<file path="config.mk">
export PLATFORM = ihp-sg13g2
export DESIGN_NAME = pong_frame_ctrl_flat
export DESIGN_NICKNAME = d
export VERILOG_FILES = /design/src/rtl/pong_frame_ctrl_if.sv /design/src/rtl/pong_frame_ctrl.sv /design/src/flat_wrapper.sv
export SDC_FILE = /design/constraint.sdc
export NUM_CORES = 1
export LEC_CHECK = 0
export ABC_AREA = 1
export BUFFER_PORTS_ARGS = -buffer_cell sg13g2_buf_2
export CORE_MARGIN = 20
export CORE_UTILIZATION = 63
export CTS_BUF_LIST = sg13g2_buf_8 sg13g2_buf_16
export DETAILED_ROUTE_END_ITERATION = 8
export PLACE_DENSITY = 0.87
export SETUP_SLACK_MARGIN = 0.3
export SLEW_MARGIN = 5
export SYNTH_ARGS = -nofsm -noshare
export SYNTH_HDL_FRONTEND = slang
export SYNTH_SLANG_ARGS = --single-unit
</file>
<file path="constraint.sdc">
create_clock -name CLK25 -period 5.35 [get_ports CLK25]
set_clock_uncertainty 0.15 [all_clocks]
set_input_delay 0.8025 -clock CLK25 [delete_from_list [all_inputs] [get_ports CLK25]]
set_output_delay 0.8025 -clock CLK25 [all_outputs]
set_load 0.1 [all_outputs]
</file>
<file path="src/rtl/pong_frame_ctrl_if.sv">
// Pixel position, paddle buttons and game-state bundle between the pong scan logic
// and pong_frame_ctrl. The master side drives position and buttons.
interface pong_frame_ctrl_if;
   logic [9:0] px;
   logic [9:0] py;
   logic       btn_l_up;
   logic       btn_l_dn;
   logic       btn_r_up;
   logic       btn_r_dn;
   logic [9:0] out_r;
   logic [9:0] out_g;
   logic [9:0] out_b;
   logic [9:0] ball_x;
   logic [9:0] ball_y;
   logic [9:0] pad_l_y;
   logic [9:0] pad_r_y;
   logic [3:0] score_l;
   logic [3:0] score_r;
   logic       busy;
   logic       game_over;

   modport master (
      output px, py, btn_l_up, btn_l_dn, btn_r_up, btn_r_dn,
      input  out_r, out_g, out_b, ball_x, ball_y, pad_l_y, pad_r_y,
      input  score_l, score_r, busy, game_over
   );

   modport slave (
      input  px, py, btn_l_up, btn_l_dn, btn_r_up, btn_r_dn,
      output out_r, out_g, out_b, ball_x, ball_y, pad_l_y, pad_r_y,
      output score_l, score_r, busy, game_over
   );
endinterface

</file>
<file path="src/rtl/pong_frame_ctrl.sv">
// Pong game-state scheduler (one update per frame at vblank start) and pixel colour source.
// Define PONG_AI_PADDLE_EN to let the right paddle track the ball instead of btn_r_*.
module pong_frame_ctrl #(
   parameter int unsigned PAD_W      = 8,
   parameter int unsigned PAD_H      = 64,
   parameter int unsigned PAD_MARGIN = 16,
   parameter int unsigned PAD_SPEED  = 4,
   parameter int unsigned BALL_SZ    = 8,
   parameter int unsigned BALL_SPEED = 3,
   parameter int unsigned WIN_SCORE  = 9
) (
   input  logic             CLK25,
   input  logic             reset,
   pong_frame_ctrl_if.slave bus
);
   localparam logic [10:0] ScrW     = 11'd640;
   localparam logic [10:0] ScrH     = 11'd480;
   localparam logic [10:0] PadW     = 11'(PAD_W);
   localparam logic [10:0] PadH     = 11'(PAD_H);
   localparam logic [10:0] PadM     = 11'(PAD_MARGIN);
   localparam logic [10:0] PadSpd   = 11'(PAD_SPEED);
   localparam logic [10:0] BallSz   = 11'(BALL_SZ);
   localparam logic [10:0] BallSpd  = 11'(BALL_SPEED);
   localparam logic [3:0]  WinScore = 4'(WIN_SCORE);
   localparam logic [10:0] PadLEnd  = PadM + PadW;
   localparam logic [10:0] PadRx    = ScrW - PadM - PadW;
   localparam logic [10:0] PadREnd  = ScrW - PadM;
   localparam logic [10:0] PadYMax  = ScrH - PadH;
   localparam logic [10:0] BallYMax = ScrH - BallSz;
   localparam logic [9:0]  BallX0   = 10'(320 - BALL_SZ / 2);
   localparam logic [9:0]  BallY0   = 10'(240 - BALL_SZ / 2);
   localparam logic [9:0]  PadY0    = 10'(240 - PAD_H / 2);

   typedef enum logic [2:0] {StIdle, StPaddle, StBall, StCollide, StScore} state_t;

   state_t     state_q;
   logic [9:0] ball_x_q, ball_y_q, pad_l_y_q, pad_r_y_q, pix_q, pix_d;
   logic       dir_r_q, dir_d_q, busy_q, game_over_q;
   logic [3:0] score_l_q, score_r_q, score_l_inc, score_r_inc;
   logic [10:0] bx, by, ply, pry, pxe, pye;
   logic       trigger, hit_l, hit_r, miss_l, miss_r, in_ball, in_pad, in_net;
   logic       r_up, r_dn;

   // Arithmetic is done one bit wider so sums near the screen edge never wrap.
   assign bx  = {1'b0, ball_x_q};
   assign by  = {1'b0, ball_y_q};
   assign ply = {1'b0, pad_l_y_q};
   assign pry = {1'b0, pad_r_y_q};
   assign pxe = {1'b0, bus.px};
   assign pye = {1'b0, bus.py};

   assign trigger = (bus.px == 10'd0) && (bus.py == 10'd480);
   assign hit_l   = !dir_r_q && (bx <= PadLEnd) && (bx + BallSz > PadM) &&
                    (by < ply + PadH) && (by + BallSz > ply);
   assign hit_r   = dir_r_q && (bx + BallSz >= PadRx) && (bx < PadREnd) &&
                    (by < pry + PadH) && (by + BallSz > pry);
   assign miss_l  = !dir_r_q && (bx < BallSpd);
   assign miss_r  = dir_r_q && (bx + BallSz + BallSpd > ScrW);

   assign score_l_inc = (score_l_q == WinScore) ? score_l_q : score_l_q + 4'd1;
   assign score_r_inc = (score_r_q == WinScore) ? score_r_q : score_r_q + 4'd1;

`ifdef PONG_AI_PADDLE_EN
   logic [10:0] ball_c, pad_c;
   assign ball_c = by + (BallSz >> 1);
   assign pad_c  = pry + (PadH >> 1);
   assign r_up   = (ball_c + PadSpd < pad_c);
   assign r_dn   = (ball_c > pad_c + PadSpd);
`else
   assign r_up   = bus.btn_r_up;
   assign r_dn   = bus.btn_r_dn;
`endif

   function automatic logic [9:0] pad_step(input logic [10:0] y, input logic up, input logic dn);
      if (up && !dn) return 10'((y < PadSpd) ? 11'd0 : y - PadSpd);
      if (dn && !up) return 10'((y + PadSpd > PadYMax) ? PadYMax : y + PadSpd);
      return 10'(y);
   endfunction

   assign in_ball = (pxe >= bx) && (pxe < bx + BallSz) && (pye >= by) && (pye < by + BallSz);
   assign in_pad  = ((pxe >= PadM) && (pxe < PadLEnd) && (pye >= ply) && (pye < ply + PadH)) ||
                    ((pxe >= PadRx) && (pxe < PadREnd) && (pye >= pry) && (pye < pry + PadH));
   assign in_net  = (pxe >= 11'd318) && (pxe <= 11'd321) && !bus.py[4];

   always_comb begin
      pix_d = 10'h000;
      if ((pxe < ScrW) && (pye < ScrH)) begin
         if (in_ball || in_pad) pix_d = 10'h3FF;
         else if (in_net)       pix_d = 10'h200;
      end
   end

   always_ff @(posedge CLK25) begin
      if (reset) begin
         state_q     <= StIdle;
         ball_x_q    <= BallX0;
         ball_y_q    <= BallY0;
         dir_r_q     <= 1'b1;
         dir_d_q     <= 1'b1;
         pad_l_y_q   <= PadY0;
         pad_r_y_q   <= PadY0;
         score_l_q   <= 4'd0;
         score_r_q   <= 4'd0;
         busy_q      <= 1'b0;
         game_over_q <= 1'b0;
         pix_q       <= 10'h000;
      end else begin
         pix_q <= pix_d;
         unique case (state_q)
            StIdle: begin
               if (trigger) begin
                  state_q <= StPaddle;
                  busy_q  <= 1'b1;
               end
            end
            StPaddle: begin
               pad_l_y_q <= pad_step(ply, bus.btn_l_up, bus.btn_l_dn);
               pad_r_y_q <= pad_step(pry, r_up, r_dn);
               state_q   <= StBall;
            end
            StBall: begin
               if (!game_over_q) begin
                  ball_x_q <= dir_r_q ? 10'(bx + BallSpd) : 10'(bx - BallSpd);
                  if (!dir_d_q) begin
                     if (by < BallSpd) begin
                        ball_y_q <= 10'd0;
                        dir_d_q  <= 1'b1;
                     end else begin
                        ball_y_q <= 10'(by - BallSpd);
                     end
                  end else if (by + BallSz + BallSpd > ScrH) begin
                     ball_y_q <= 10'(BallYMax);
                     dir_d_q  <= 1'b0;
                  end else begin
                     ball_y_q <= 10'(by + BallSpd);
                  end
               end
               state_q <= StCollide;
            end
            StCollide: begin
               if (hit_l) begin
                  dir_r_q  <= 1'b1;
                  ball_x_q <= 10'(PadLEnd);
               end else if (hit_r) begin
                  dir_r_q  <= 1'b0;
                  ball_x_q <= 10'(PadRx - BallSz);
               end
               state_q <= StScore;
            end
            StScore: begin
               // The serve goes toward whoever just conceded.
               if (miss_l || miss_r) begin
                  ball_x_q <= BallX0;
                  ball_y_q <= BallY0;
                  dir_r_q  <= miss_r;
               end
               if (miss_l) begin
                  score_r_q <= score_r_inc;
                  if (score_r_inc == WinScore) game_over_q <= 1'b1;
               end else if (miss_r) begin
                  score_l_q <= score_l_inc;
                  if (score_l_inc == WinScore) game_over_q <= 1'b1;
               end
               state_q <= StIdle;
               busy_q  <= 1'b0;
            end
            default: begin
               state_q <= StIdle;
               busy_q  <= 1'b0;
            end
         endcase
      end
   end

   assign bus.out_r     = pix_q;
   assign bus.out_g     = pix_q;
   assign bus.out_b     = pix_q;
   assign bus.ball_x    = ball_x_q;
   assign bus.ball_y    = ball_y_q;
   assign bus.pad_l_y   = pad_l_y_q;
   assign bus.pad_r_y   = pad_r_y_q;
   assign bus.score_l   = score_l_q;
   assign bus.score_r   = score_r_q;
   assign bus.busy      = busy_q;
   assign bus.game_over = game_over_q;
endmodule

</file>
<file path="src/flat_wrapper.sv">
// flat-port wrapper written by rule: the top's interface ports become plain ports
module pong_frame_ctrl_flat 
#(
   parameter int unsigned PAD_W      = 8,
   parameter int unsigned PAD_H      = 64,
   parameter int unsigned PAD_MARGIN = 16,
   parameter int unsigned PAD_SPEED  = 4,
   parameter int unsigned BALL_SZ    = 8,
   parameter int unsigned BALL_SPEED = 3,
   parameter int unsigned WIN_SCORE  = 9
)
  (CLK25, reset, bus_px, bus_py, bus_btn_l_up, bus_btn_l_dn, bus_btn_r_up, bus_btn_r_dn, bus_out_r, bus_out_g, bus_out_b, bus_ball_x, bus_ball_y, bus_pad_l_y, bus_pad_r_y, bus_score_l, bus_score_r, bus_busy, bus_game_over);
  pong_frame_ctrl_if bus_i ();
  input  logic CLK25;
  input  logic reset;
  input wire logic [$bits(bus_i.px)-1:0] bus_px;
  input wire logic [$bits(bus_i.py)-1:0] bus_py;
  input wire logic [$bits(bus_i.btn_l_up)-1:0] bus_btn_l_up;
  input wire logic [$bits(bus_i.btn_l_dn)-1:0] bus_btn_l_dn;
  input wire logic [$bits(bus_i.btn_r_up)-1:0] bus_btn_r_up;
  input wire logic [$bits(bus_i.btn_r_dn)-1:0] bus_btn_r_dn;
  output wire logic [$bits(bus_i.out_r)-1:0] bus_out_r;
  output wire logic [$bits(bus_i.out_g)-1:0] bus_out_g;
  output wire logic [$bits(bus_i.out_b)-1:0] bus_out_b;
  output wire logic [$bits(bus_i.ball_x)-1:0] bus_ball_x;
  output wire logic [$bits(bus_i.ball_y)-1:0] bus_ball_y;
  output wire logic [$bits(bus_i.pad_l_y)-1:0] bus_pad_l_y;
  output wire logic [$bits(bus_i.pad_r_y)-1:0] bus_pad_r_y;
  output wire logic [$bits(bus_i.score_l)-1:0] bus_score_l;
  output wire logic [$bits(bus_i.score_r)-1:0] bus_score_r;
  output wire logic [$bits(bus_i.busy)-1:0] bus_busy;
  output wire logic [$bits(bus_i.game_over)-1:0] bus_game_over;
  assign bus_i.px = bus_px;
  assign bus_i.py = bus_py;
  assign bus_i.btn_l_up = bus_btn_l_up;
  assign bus_i.btn_l_dn = bus_btn_l_dn;
  assign bus_i.btn_r_up = bus_btn_r_up;
  assign bus_i.btn_r_dn = bus_btn_r_dn;
  assign bus_out_r = bus_i.out_r;
  assign bus_out_g = bus_i.out_g;
  assign bus_out_b = bus_i.out_b;
  assign bus_ball_x = bus_i.ball_x;
  assign bus_ball_y = bus_i.ball_y;
  assign bus_pad_l_y = bus_i.pad_l_y;
  assign bus_pad_r_y = bus_i.pad_r_y;
  assign bus_score_l = bus_i.score_l;
  assign bus_score_r = bus_i.score_r;
  assign bus_busy = bus_i.busy;
  assign bus_game_over = bus_i.game_over;
  pong_frame_ctrl #(.PAD_W(PAD_W), .PAD_H(PAD_H), .PAD_MARGIN(PAD_MARGIN), .PAD_SPEED(PAD_SPEED), .BALL_SZ(BALL_SZ), .BALL_SPEED(BALL_SPEED), .WIN_SCORE(WIN_SCORE)) u_core (.CLK25(CLK25), .reset(reset), .bus(bus_i));
endmodule
</file>
# --- Yosys cells after proc, flatten, opt, wreduce, memory -nomap -nowiden ---
# Cells that the tools add are included.
word_totals:
  regBits: 65
  word_cells: 192
  input_bits: 26
op_classes:
  mux: 57
  eq_ne: 14
  reduce_logical: 57
  bitwise_logic: 4
  n_addsub: 16
  magnitude_cmp: 32
ops:
  columns: ["cell", "count"]
  rows:
  - ["$mux 10", 24]
  - ["$lt 10x11->1", 6]
  - ["$ge 10x10->1", 4]
  - ["$gt 11x9->1 const B", 3]
  - ["$lt 10x10->1 const B", 3]
  - ["$pmux 10 s3", 1]
  - ["$logic_and 1x1->1", 27]
  - ["$mux 1", 25]
  - ["$add 10x3->11 const B", 2]
  - ["$add 10x4->11 const B", 2]
  - ["$add 10x7->11 const B", 2]
  - ["$add 11x2->11 const B", 2]
  - ["$gt 11x10->1", 2]
  - ["$add 10x2->10 const B", 2]
  - ["$lt 10x2->1 const B", 2]
  - ["$lt 10x3->1 const B", 2]
  - ["$pmux 10 s2", 1]
  - ["$sub 10x2->10 const B", 2]
  - ["$sub 10x3->10 const B", 2]
  - ["$eq 4x4->1 const B", 4]
  - ["$pmux 3 s4", 1]
  - ["$reduce_bool 2->1", 6]
  - ["$ge 11x10->1 const B", 1]
  - ["$gt 11x10->1 const B", 1]
  - ["other kinds (30)", 53]

# --- Longest topological paths before layout ---
# Gate-level depths: netlist of run 1.
depth:
  word_depth: 10
  ltp_mapped: 22

# --- Worst setup path before layout of run 1 ---
# Ideal clock, no wire load.
synth_timing:
  path_kind: "reg2reg"
  start: "register u_core.ball_y_q[4] (netlist: u_core.bus.ball_y[4])"
  end: "register u_core.ball_x_q[7] (netlist: u_core.bus.ball_x[7])"
  slack_ns: 3.253
  synth_period_minus_slack_ns: 2.097
  setup_time_ns: 0.119
  path_stages_with_launch: 16
  arrival_ns: 1.828
  path_buffers: 2
  required_ns: 5.081
  path_cell_list: "dfrbpq_1 -> buf_8 -> nand2_2 -> nor2_2 -> nand2_2 -> xnor2_1 -> inv_1 -> a22oi_1 -> nand2_2 -> nand2_2 -> a21oi_2 -> nand2_2 -> nand3_1 -> buf_8 -> nand2_2 -> nor2b_2"
synth_between:
  elab_chain_len: 5
synth_lines:
  columns: ["element", "line", "rtl"]
  rows:
  - ["from (decl)", "pong_frame_ctrl.sv:37", "logic [9:0] ball_x_q, ball_y_q, pad_l_y_q, pad_r_y_q, pix_q, pix_d;"]
  - ["from (signal assigned)", "pong_frame_ctrl.sv:97", "ball_y_q <= BallY0;"]
  - ["from (signal assigned)", "pong_frame_ctrl.sv:129", "ball_y_q <= 10'(by - BallSpd);"]
  - ["from (signal assigned)", "pong_frame_ctrl.sv:132", "ball_y_q <= 10'(BallYMax);"]
  - ["$add 10x4->11 (tied with other cells)", "pong_frame_ctrl.sv:54, pong_frame_ctrl.sv:56", null]
  - ["$gt 11x10->1 (tied with other cells)", "pong_frame_ctrl.sv:56", "(by < pry + PadH) && (by + BallSz > pry);"]
  - ["$logic_and 1x1->1, on equally long branches", "pong_frame_ctrl.sv:56, pong_frame_ctrl.sv:54", null]
  - ["$ne 3x1->1 (no source line) / $mux 10 (equally long branches)", null, null]
  - ["$reduce_and 4->1 (no source line) / $pmux 10 s3 (equally long branches)", null, null]
  - ["to (signal assigned)", "pong_frame_ctrl.sv:96", "ball_x_q <= BallX0;"]
  - ["to (signal assigned)", "pong_frame_ctrl.sv:123", "ball_x_q <= dir_r_q ? 10'(bx + BallSpd) : 10'(bx - BallSpd);"]
  - ["to (signal assigned)", "pong_frame_ctrl.sv:143", "ball_x_q <= 10'(PadLEnd);"]
  - ["to (decl)", "pong_frame_ctrl.sv:37", null]
# Several ways; a longest one is shown, not always the timed one.
# A chain may end at the register's enable or synchronous reset.

# --- Final worst setup path of run 1 ---
layout_timing:
  start: "register u_core.ball_x_q[4] (netlist: u_core.bus.ball_x[4])"
  end: "register u_core.ball_y_q[5] (netlist: u_core.bus.ball_y[5])"
layout_between:
  elab_chain_len: 7
layout_lines:
  columns: ["element", "line", "rtl"]
  rows:
  - ["$add 10x4->11", "pong_frame_ctrl.sv:58", "assign miss_r = dir_r_q && (bx + BallSz + BallSpd > ScrW);"]
  - ["$add 11x2->11", "pong_frame_ctrl.sv:58", null]
  - ["$gt 11x10->1", "pong_frame_ctrl.sv:58", null]
  - ["$logic_and 1x1->1", "pong_frame_ctrl.sv:58", null]
  - ["$logic_or 1x1->1 *", "pong_frame_ctrl.sv:152", "if (miss_l || miss_r) begin"]
  - ["$ne 2x1->1 (no source line) *", null, null]
  - ["$reduce_and 3->1 (no source line) *", null, null]
  - ["to (signal assigned)", "pong_frame_ctrl.sv:97", null]
  - ["to (signal assigned)", "pong_frame_ctrl.sv:135", "ball_y_q <= 10'(by + BallSpd);"]
  - ["to (signal assigned)", "pong_frame_ctrl.sv:154", "ball_y_q <= BallY0;"]
# Every way passes the cells marked *; elsewhere a longest branch is shown, timed or not.

==> results.py, run 1 <==
metrics = {
    "outcome": {
        "status": "complete, but fails checks",
        "violations": "fanout limit",
    },
    "timing": {
        "setup_viol": 0,
        "drv_fanout": 1,
        "fin_crit_ns": 2.52,
        "tightest_slew_ns": 0.334,
        "holdWs_ns": 0.153,
        "fmax_mhz": 396,
        "rsz0062_at_grt": "no",
        "report.final.slew_viol_count": 0,
        "fin_crit_sh_pct": 47.2,
        "hold_viol_final": 0,
        "relSlewSlack_pct": 86.7,
        "tns_ns": 0,
    },
    "placed_design": {
        "placed_cells": 1117,
        "dp_hpwl_um": 20900,
        "placed_cell_area_mm2": 0.0117,
        "gp_congestion": 0.521,
        "portBuffers": 105,
    },
    "critical_path": {
        "required_ns": 5.37,
        "worst_setup_path_start_kind": "flip-flop",
        "critPathArrivalTime_ns": 2.54,
        "path_max_fanout": 8,
        "path_class": "flip-flop to flip-flop",
        "endpoint_kind": "flip-flop",
    },
    "cts": {
        "clk_path_buf_depth": 2,
        "cts_tree": "done",
        "cts_repair_resize_count": 0,
        "cts_hold_buf": 0,
        "cts_buffers": 17,
        "clock_latency_ns": 0.29,
        "clkTransAtPathRegs_ns": 0.03,
        "cts_max_level": 4,
        "clock_sinks": 57,
        "clock-root-buffer": "buf_8",
        "postCtsSetupRepairBufs": 0,
    },
    "die": {
        "ios": 106,
        "die_w_um": 172,
        "die_h_um": 172,
        "coreArea_mm2": 0.0169,
        "initial_core_util_pct": 64.8,
        "dieArea_mm2": 0.0295,
        "n_tap_cell": 0,
        "fp-row-count": 34,
    },
    "drt": {
        "drt_wl_total_um": 26800,
        "drc": 0,
        "avgRoutedWirePerCell_um": 23.5,
        "avgViaCountPerCell": 6.16,
        "dr.pass1.iters": 4,
        "via_count": 7025,
        "ant_nets": 0,
        "drt_iter0_drc": 583,
    },
    "global_route": {
        "grt_util_all_layers_pct": 12.3,
        "grt_pass1_wl_um": 41600,
        "grt_overflow": 0,
        "grt_pass1_vias": 6439,
        "antenna_found_initial": 0,
        "grt_max_degree": 17,
    },
    "synthesis": {
        "yosys_warnings": 1,
        "yosysMostFrequentCell": "nand2_1",
        "syn_avg_cell_area_um2": 10.9,
        "synth_top_area_cell": "dfrbpq_1",
        "synth_cell_type_count": 31,
        "ys.flop_type": "dfrbpq_1",
        "synth_top_area_share_pct": 25.5,
        "seq_area_frac_synth_pct": 25.5,
        "synth.top_cells.by_count": "161 x nand2_1, 124 x inv_1, 124 x nor2_1, 74 x a21oi_1, 71 x o21ai_1",
        "synth_area_leaders": "dfrbpq_1 26%, nand2_1 11%, nor2_1 8.2%",
        "synth_area_mm2": 0.0110,
        "ys_ff_latch": 57,
        "netlist_instances": 1006,
    },
    "final_layout": {
        "antenna_cells": 0,
        "fin_cells": 1141,
        "syn_to_final_growth_pct": 14.4,
        "final_nets": 1162,
        "layout-drive-gt1-share_pct": 16.2,
        "final_area_mm2": 0.0125,
    },
    "power": {
        "power-per-cell-area_mw_per_mm2": 122,
        "power.total_uw": 1530,
        "p_leak_uw": 0.341,
        "vdd_drop_max_mv": 3.87,
    },
    "worst_hold_path": {
        "min_path_type": "flip-flop to flip-flop",
    },
    "job": {
        "cap_violations": 0,
    },
}
worst paths after layout:
check / from / end / slack [ns] / cells after the start
worst max register to register: u_core.bus.ball_x[4] / u_core.bus.ball_y[5] / 2.83 / 13
worst max-delay path: u_core.bus.ball_x[4] / u_core.bus.ball_y[5] / 2.83 / 13
worst min register to register: u_core.bus.busy / u_core.bus.busy / 0.15 / 2
worst min-delay path: u_core.bus.busy / u_core.bus.busy / 0.15 / 2
state kept, by name, indices dropped and copies added (netlist names):
| signal | flops |
|---|---|
| u_core.bus.pad_r_y | 10 |
| u_core.state_q | 3 |
| u_core.bus.busy | 1 |
| u_core.bus.pad_l_y | 10 |
| u_core.dir_d_q | 1 |
| u_core.bus.score_l | 4 |
| u_core.bus.score_r | 4 |
| u_core.bus.ball_x | 10 |
| u_core.dir_r_q | 1 |
| u_core.bus.game_over | 1 |
| u_core.bus.out_b | 2 |
| u_core.bus.ball_y | 10 |
cell families (layout without fill, tap and decap cells):
family	count (synthesis)	after routing	synth area share (%)
flops	57	57	25.5
simple gates	480	480	36.5
other cells	1	57	0.0663
xor+xnor	28	28	3.71
buf+inv	225	304	14.7
compound gates	215	215	19.5
layer usage:
| metal | GRT usage, % | wire [um] | share of wire, % |
|---|---|---|---|
| Metal3 | 19.1 | 11900 | 44 |
| Metal5 | 0 | 74 | 0.28 |
| Metal2 | 31.4 | 12900 | 48 |
| Metal4 | 0.172 | 1970 | 7.3 |
power breakdown:
part,switching (uW),internal (uW),total (uW)
clock network,178,450,628
logic,212,89.0,301
registers,15.7,581,596
total,405,1120,1530
per-stage QoR:
step / setup WS [ns] / utilization, %
6_report: 2.83 / 74.1
4_1_cts: 2.89 / 74.1
3_5_place_dp: 2.96 / 69.5
3_3_place_gp: 3.09 / 69.5
2_1_floorplan: 3.25 / -
5_1_grt: 2.68 / 74.1
critical path, cell delays in order (launching register included):
cell and delay [ns]:
dfrbpq_1 0.28, nand2_2 0.14, nor2_2 0.12, nand2_2 0.10, xnor2_1 0.15, nor2b_2 0.08
o21ai_1 0.06, o21ai_1 0.26, nand3_1 0.36, buf_1 0.22, nand2_2 0.11, buf_1 0.16
a22oi_1 0.10, nand2b_1 0.10
final cells by class:
type                    count  area [um^2]
multi-input cells         723         6540
tie cells                  57          414
fillers                   852         4370
clock inverters             7         38.1
clock buffers              17          749
inverters                 139          784
repair buffers            141         1210
flip-flops and latches     57         2790
layout by cell type (no fill, tap or decap):
cell / instances
nor3_2: 1
inv_2: 15
tiehi: 57
buf_8: 1
nor2b_1: 13
a21oi_1: 74
a21oi_2: 2
a22oi_1: 49
o21ai_1: 71
a221oi_1: 10
nor3_1: 32
xor2_1: 4
nor2_1: 124
buf_16: 16
xnor2_1: 24
nand3_1: 62
nand2_2: 28
inv_1: 131
nor4_1: 7
buf_2: 105
nor2b_2: 8
nand4_1: 19
and3_2: 1
or2_1: 1
buf_1: 36
nand3b_1: 1
a21o_1: 9
nand2b_1: 14
nand2_1: 161
nor2_2: 8
dfrbpq_1: 57
No activity file was read; power rests on OpenSTA's default activity.
==> inputs of run 2 (changes only) <==
- ABC_AREA: 1 -> 0
- CORE_UTILIZATION: 63 -> 55
- PLACE_DENSITY: 0.87 -> 0.8
- clock period: 5.35 -> 2.3 ns (I/O delays scaled with it)
==> results.py, run 2 <==
metrics = {
    "final_layout": {
        "final_common_cell": "o21ai_1",
        "antenna_cells": 0,
        "layout-drive-gt1-share_pct": 16.1,
        "fillers": 1131,
        "syn_to_final_growth_pct": 18.2,
        "final_nets": 1270,
        "final_cell_mix": "125 x o21ai_1, 122 x buf_2, 117 x nor2_1",
    },
    "critical_path": {
        "path_max_fanout": 7,
        "endpoint_kind": "flip-flop",
        "critical_path.slowest_cell": "and4_2",
        "reg2reg_from": "u_core.bus.ball_y[3]",
        "critPathArrivalTime_ns": 2.03,
        "max_stage_delay_ns": 0.25,
        "critPathLaunch": "u_core.bus.ball_y[3]",
        "path_class": "flip-flop to flip-flop",
        "worst_setup_path_start_kind": "flip-flop",
        "required_ns": 2.31,
        "rr_worst_depth": 13,
        "crit_chain": "and4_2 -> buf_1 -> nand2_2 -> o21ai_1 -> nand4_1 -> a21oi_2 -> a21oi_2 -> or3_1 -> o21ai_1 -> buf_2 -> buf_1 -> a21o_1 -> nand3_1",
    },
    "synthesis": {
        "synth_compound_area_share_pct": 25.3,
        "yosysMostFrequentCell": "o21ai_1",
        "synth.top_cells.by_count": "125 x o21ai_1, 119 x nor2_1, 105 x buf_1, 89 x a21oi_1, 86 x nand2_1",
        "synth_xor_area_share_pct": 2.51,
        "synth_area_mm2": 0.0121,
        "netlist_instances": 1064,
        "synth_comb_area_leader": "simple AND/OR/NAND/NOR gates",
        "ys_ff_latch": 57,
        "yosys-mux-area-fraction_pct": 1.52,
        "synth_area_leaders": "dfrbpq_1 23%, o21ai_1 9.3%, nor2_1 7.1%",
        "synth_top_area_cell": "dfrbpq_1",
        "synth_cell_type_count": 38,
        "synth_top_area_share_pct": 23.0,
        "ys.flop_type": "dfrbpq_1",
        "synth-simple-area-share_pct": 36.2,
        "syn_avg_cell_area_um2": 11.4,
        "yosys_warnings": 1,
        "seq_area_frac_synth_pct": 23.0,
    },
    "drt": {
        "avgViaCountPerCell": 6.44,
        "ant_nets": 0,
        "wl_metal2_um": 14500,
        "drt_iter0_drc": 669,
        "via_count": 8088,
        "dr.pass1.iters": 5,
        "metal4_wirelength_um": 2170,
        "drc": 0,
        "avgRoutedWirePerCell_um": 24.5,
        "routed-wl-metal3_um": 14000,
        "drt_wl_total_um": 30800,
    },
    "placed_design": {
        "gp_congestion": 0.565,
        "portBuffers": 105,
        "dp_hpwl_um": 24200,
    },
    "power": {
        "vdd_drop_max_mv": 6.60,
        "power-per-cell-area_mw_per_mm2": 206,
        "p_leak_uw": 0.513,
    },
    "global_route": {
        "grt_pass1_wl_um": 47700,
        "grt_util_all_layers_pct": 11.2,
        "grt_max_degree": 17,
        "antenna_found_initial": 0,
        "grt_pass1_vias": 7584,
        "grt_overflow": 0,
    },
    "die": {
        "die_w_um": 189,
        "coreArea_mm2": 0.0213,
        "initial_core_util_pct": 57.0,
        "n_tap_cell": 0,
        "die_h_um": 189,
        "fp-row-count": 38,
        "dieArea_mm2": 0.0356,
        "ios": 106,
    },
    "timing": {
        "tns_ns": 0,
        "setup_viol": 0,
        "holdWs_ns": 0.114,
        "fmax_mhz": 495,
        "fin_crit_sh_pct": 87.8,
        "relSlewSlack_pct": 84.6,
        "report.final.slew_viol_count": 0,
        "fin_crit_ns": 2.02,
        "tightest_slew_ns": 0.386,
        "hold_viol_final": 0,
        "drv_fanout": 1,
        "rsz0062_at_grt": "yes",
    },
    "worst_hold_path": {
        "min_path_cells": 2,
        "min_path_type": "input pin to flip-flop",
        "min_from": "reset",
    },
    "cts": {
        "clk_path_buf_depth": 2,
        "cts_max_level": 4,
        "clock-root-buffer": "buf_8",
        "cts_buffers": 17,
        "clock_latency_ns": 0.30,
        "clkTransAtPathRegs_ns": 0.03,
        "clock_sinks": 57,
        "cts_hold_buf": 0,
        "cts_tree": "done",
    },
    "job": {
        "cap_violations": 0,
    },
    "outcome": {
        "status": "complete, but fails checks",
        "violations": "fanout limit",
    },
}
-- run 2: layer usage --
layer | share of wire [%] | vias up | GRT usage (%)
Metal3 | 45 | 378 | 18.4
Metal4 | 7.1 | 17 | 0.224
Metal1 | - | 4022 | -
Metal5 | 0.31 | - | 0
Metal2 | 47 | 3671 | 27.0
-- run 2: logic make-up (layout without fill, tap and decap cells) --
family,after synthesis,count (layout)
AO/OA/AOI/OAI,300,300
XOR/XNOR,21,21
buffers and inverters,180,316
flip-flops,57,57
multiplexers,8,8
other,1,57
AND/OR/NAND/NOR,497,497
-- run 2: timing repair --
item | in CTS | in global routing
gates resized for setup | 8 | 27
pin swaps | 6 | 20
setup buffers | 5 | 17
endpoints found under the setup margin | 15 | 21
-- run 2: critical path: cells and delay by family, from the launching register on --
family,cells,cell delay [ns]
compound gates,5,0.47
buf+inv,3,0.31
flops,1,0.22
simple gates,5,0.73
-- run 2: power breakdown --
part | total, uW | switching (uW) | internal, uW
registers | 1300 | 0.0885 | 1300
clock network | 1490 | 436 | 1060
logic | 166 | 110 | 55.2
-- run 2: final cells by class --
cell class,instances,area [um^2],share of cell area [%]
clock buffer,17,749,5.22
tie,57,414,2.88
clock inverter,14,76.2,0.531
sequential,57,2840,19.8
timing repair buffer,237,2000,13.9
multi-input combinational,826,8010,55.8
inverter,48,269,1.87
-- run 2: path summary, 6_finish.rpt --
check / end / slack, ns
worst min-delay path: u_core.bus.pad_l_y[8] / 0.11
worst min register to register: u_core.bus.pad_r_y[1] / 0.19
worst max-delay path: u_core.bus.ball_x[8] / 0.28
worst max register to register: u_core.bus.ball_x[8] / 0.28
-- run 2: metrics by stage --
| stage | setup WS (ns) | total power (uW) | std cells | utilization, % | cell area, um^2 |
|---|---|---|---|---|---|
| final | 0.281 | 2960 | 1256 | 67.4 | 14400 |
| after global routing | 0.172 | 3040 | 1256 | 67.4 | 14400 |
| after CTS | 0.302 | 2980 | 1239 | 66.3 | 14100 |
| after detailed placement | 0.157 | 1470 | 1203 | 62.1 | 13200 |
| after global placement | 0.227 | 1470 | 1203 | 62.1 | 13200 |
| after floorplan | 0.250 | 1420 | 1120 | - | 12600 |
==> inputs of run 3 (changes only) <==
- CELL_PAD_IN_SITES_DETAIL_PLACEMENT: unset -> 0
- CELL_PAD_IN_SITES_GLOBAL_PLACEMENT: unset -> 1
- CORE_UTILIZATION: 55 -> 41
- PLACE_DENSITY: 0.8 -> unset
- PLACE_DENSITY_LB_ADDON: unset -> 0.1
==> results.py, run 3 (synthesis results as in run 2) <==
metrics = {
    "critical_path": {
        "critPathLaunch": "u_core.bus.ball_y[3]",
        "critPathArrivalTime_ns": 2.03,
        "rr_worst_depth": 14,
        "required_ns": 2.33,
        "reg2reg_from": "u_core.bus.ball_y[3]",
        "worst_setup_path_start_kind": "flip-flop",
        "path_class": "flip-flop to flip-flop",
        "endpoint_kind": "flip-flop",
        "path_max_fanout": 8,
    },
    "cts": {
        "cts_max_level": 4,
        "clock_latency_ns": 0.30,
        "clock_sinks": 57,
        "clock-root-buffer": "buf_8",
        "cts_hold_buf": 0,
        "cts_buffers": 17,
        "clkTransAtPathRegs_ns": 0.03,
        "clk_path_buf_depth": 2,
        "cts_tree": "done",
    },
    "drt": {
        "drc": 0,
        "dr.pass1.iters": 5,
        "drt_iter0_drc": 420,
        "avgViaCountPerCell": 6.11,
        "drt_wl_total_um": 33100,
        "ant_nets": 0,
        "via_count": 7771,
        "avgRoutedWirePerCell_um": 26.0,
    },
    "timing": {
        "hold_viol_final": 0,
        "tightest_slew_ns": 0.496,
        "fmax_mhz": 498,
        "report.final.slew_viol_count": 0,
        "drv_fanout": 1,
        "fin_crit_sh_pct": 87.3,
        "tns_ns": 0,
        "fin_crit_ns": 2.01,
        "setup_viol": 0,
        "rsz0062_at_grt": "yes",
        "relSlewSlack_pct": 80.2,
    },
    "die": {
        "n_tap_cell": 0,
        "ios": 106,
        "die_h_um": 212,
        "coreArea_mm2": 0.0286,
        "fp-row-count": 44,
        "initial_core_util_pct": 42.5,
        "die_w_um": 212,
        "dieArea_mm2": 0.0450,
    },
    "final_layout": {
        "final_area_mm2": 0.0146,
        "layout-drive-gt1-share_pct": 16.4,
        "final_nets": 1286,
        "fillers": 1843,
        "final_common_cell": "o21ai_1",
        "antenna_cells": 0,
        "final_cell_mix": "125 x o21ai_1, 123 x buf_1, 117 x buf_2",
        "syn_to_final_growth_pct": 19.9,
        "fin_cells": 1272,
    },
    "global_route": {
        "grt_pass1_vias": 7570,
        "grt_util_all_layers_pct": 9.56,
        "antenna_found_initial": 0,
        "grt_pass1_wl_um": 50100,
        "grt_max_degree": 17,
        "grt_overflow": 0,
    },
    "job": {
        "cap_violations": 0,
    },
    "power": {
        "share_comb_of_total_power_pct": 5.6,
        "switching_share_pct": 18.8,
        "p_switching_uw": 558,
        "internal_power_uw": 2410,
        "p_seq_share_pct": 43.7,
        "p_leak_uw": 0.929,
        "vdd_drop_max_mv": 4.52,
        "power-per-cell-area_mw_per_mm2": 204,
        "p_clk_share_pct": 50.6,
    },
    "placed_design": {
        "portBuffers": 105,
        "gp_congestion": 0.578,
        "dp_hpwl_um": 26700,
        "placed_cells": 1213,
        "placed_cell_area_mm2": 0.0133,
    },
    "outcome": {
        "violations": "fanout limit",
        "status": "complete, but fails checks",
    },
    "worst_hold_path": {
        "min_path_cells": 2,
        "min_path_type": "input pin to flip-flop",
        "min_from": "reset",
    },
}
[run 3: final timing paths]
path / endpoint / slack (ns)
min reg2reg: u_core.bus.busy / 0.14
max: u_core.bus.ball_x[1] / 0.29
max reg2reg: u_core.bus.ball_x[1] / 0.29
min: u_core.bus.ball_y[8] / 0.11
[run 3: critical path, stage by stage (launching register included)]
cell and delay (ns):
dfrbpq_2 0.22, and4_2 0.28, buf_1 0.10, o21ai_1 0.06, a221oi_1 0.16, nor2b_1 0.06, a221oi_1 0.09, buf_2 0.12
a21oi_2 0.07, or3_1 0.14, o21ai_1 0.05, buf_4 0.14, buf_8 0.09, and3_1 0.13, nor3_2 0.03
[run 3: metrics by stage]
stage | power [uW] | hold WS (ns) | utilization, % | setup slack (ns)
after floorplan | 1420 | 0.226 | - | 0.250
after global placement | 1470 | 0.142 | 46.7 | 0.118
after detailed placement | 1470 | 0.130 | 46.7 | 0.0724
after CTS | 3000 | 0.0849 | 49.9 | 0.293
after global routing | 3070 | 0.0927 | 51.0 | 0.202
final | 2970 | 0.107 | 51.0 | 0.291
[run 3: per-layer routing]
metal   up-vias  track usage (%)  wire (um)  share of wire, %
Metal1     4059                -          -                 -
Metal2     3525             22.3      16100                49
Metal3      181             16.4      15700                48
Metal5        -                0         34              0.10
Metal4        6            0.227       1230               3.7
[run 3: final cells by class]
| cell class | count | area, um^2 | area share (%) |
|---|---|---|---|
| repair buffers | 253 | 2190 | 15.0 |
| clock inverters | 14 | 76.2 | 0.523 |
| multi-input cells | 826 | 8040 | 55.1 |
| tie cells | 57 | 414 | 2.84 |
| clock buffers | 17 | 749 | 5.14 |
| inverters | 48 | 269 | 1.84 |
| flip-flops and latches | 57 | 2840 | 19.5 |
[run 3: timing repair]
item,in CTS,in global routing
setup endpoints to repair,11,25
resized for setup,3,37
setup buffers,10,18
pin swaps,7,19
[run 3: power groups by stage]
stage          Combinational [uW]  Sequential (uW)  Clock (uW)
2_1_floorplan                 112             1310           0
3_5_place_dp                  164             1310           0
6_report                      167             1300        1500
4_1_cts                       164             1300        1530
5_1_grt                       186             1300        1580
3_3_place_gp                  164             1310           0
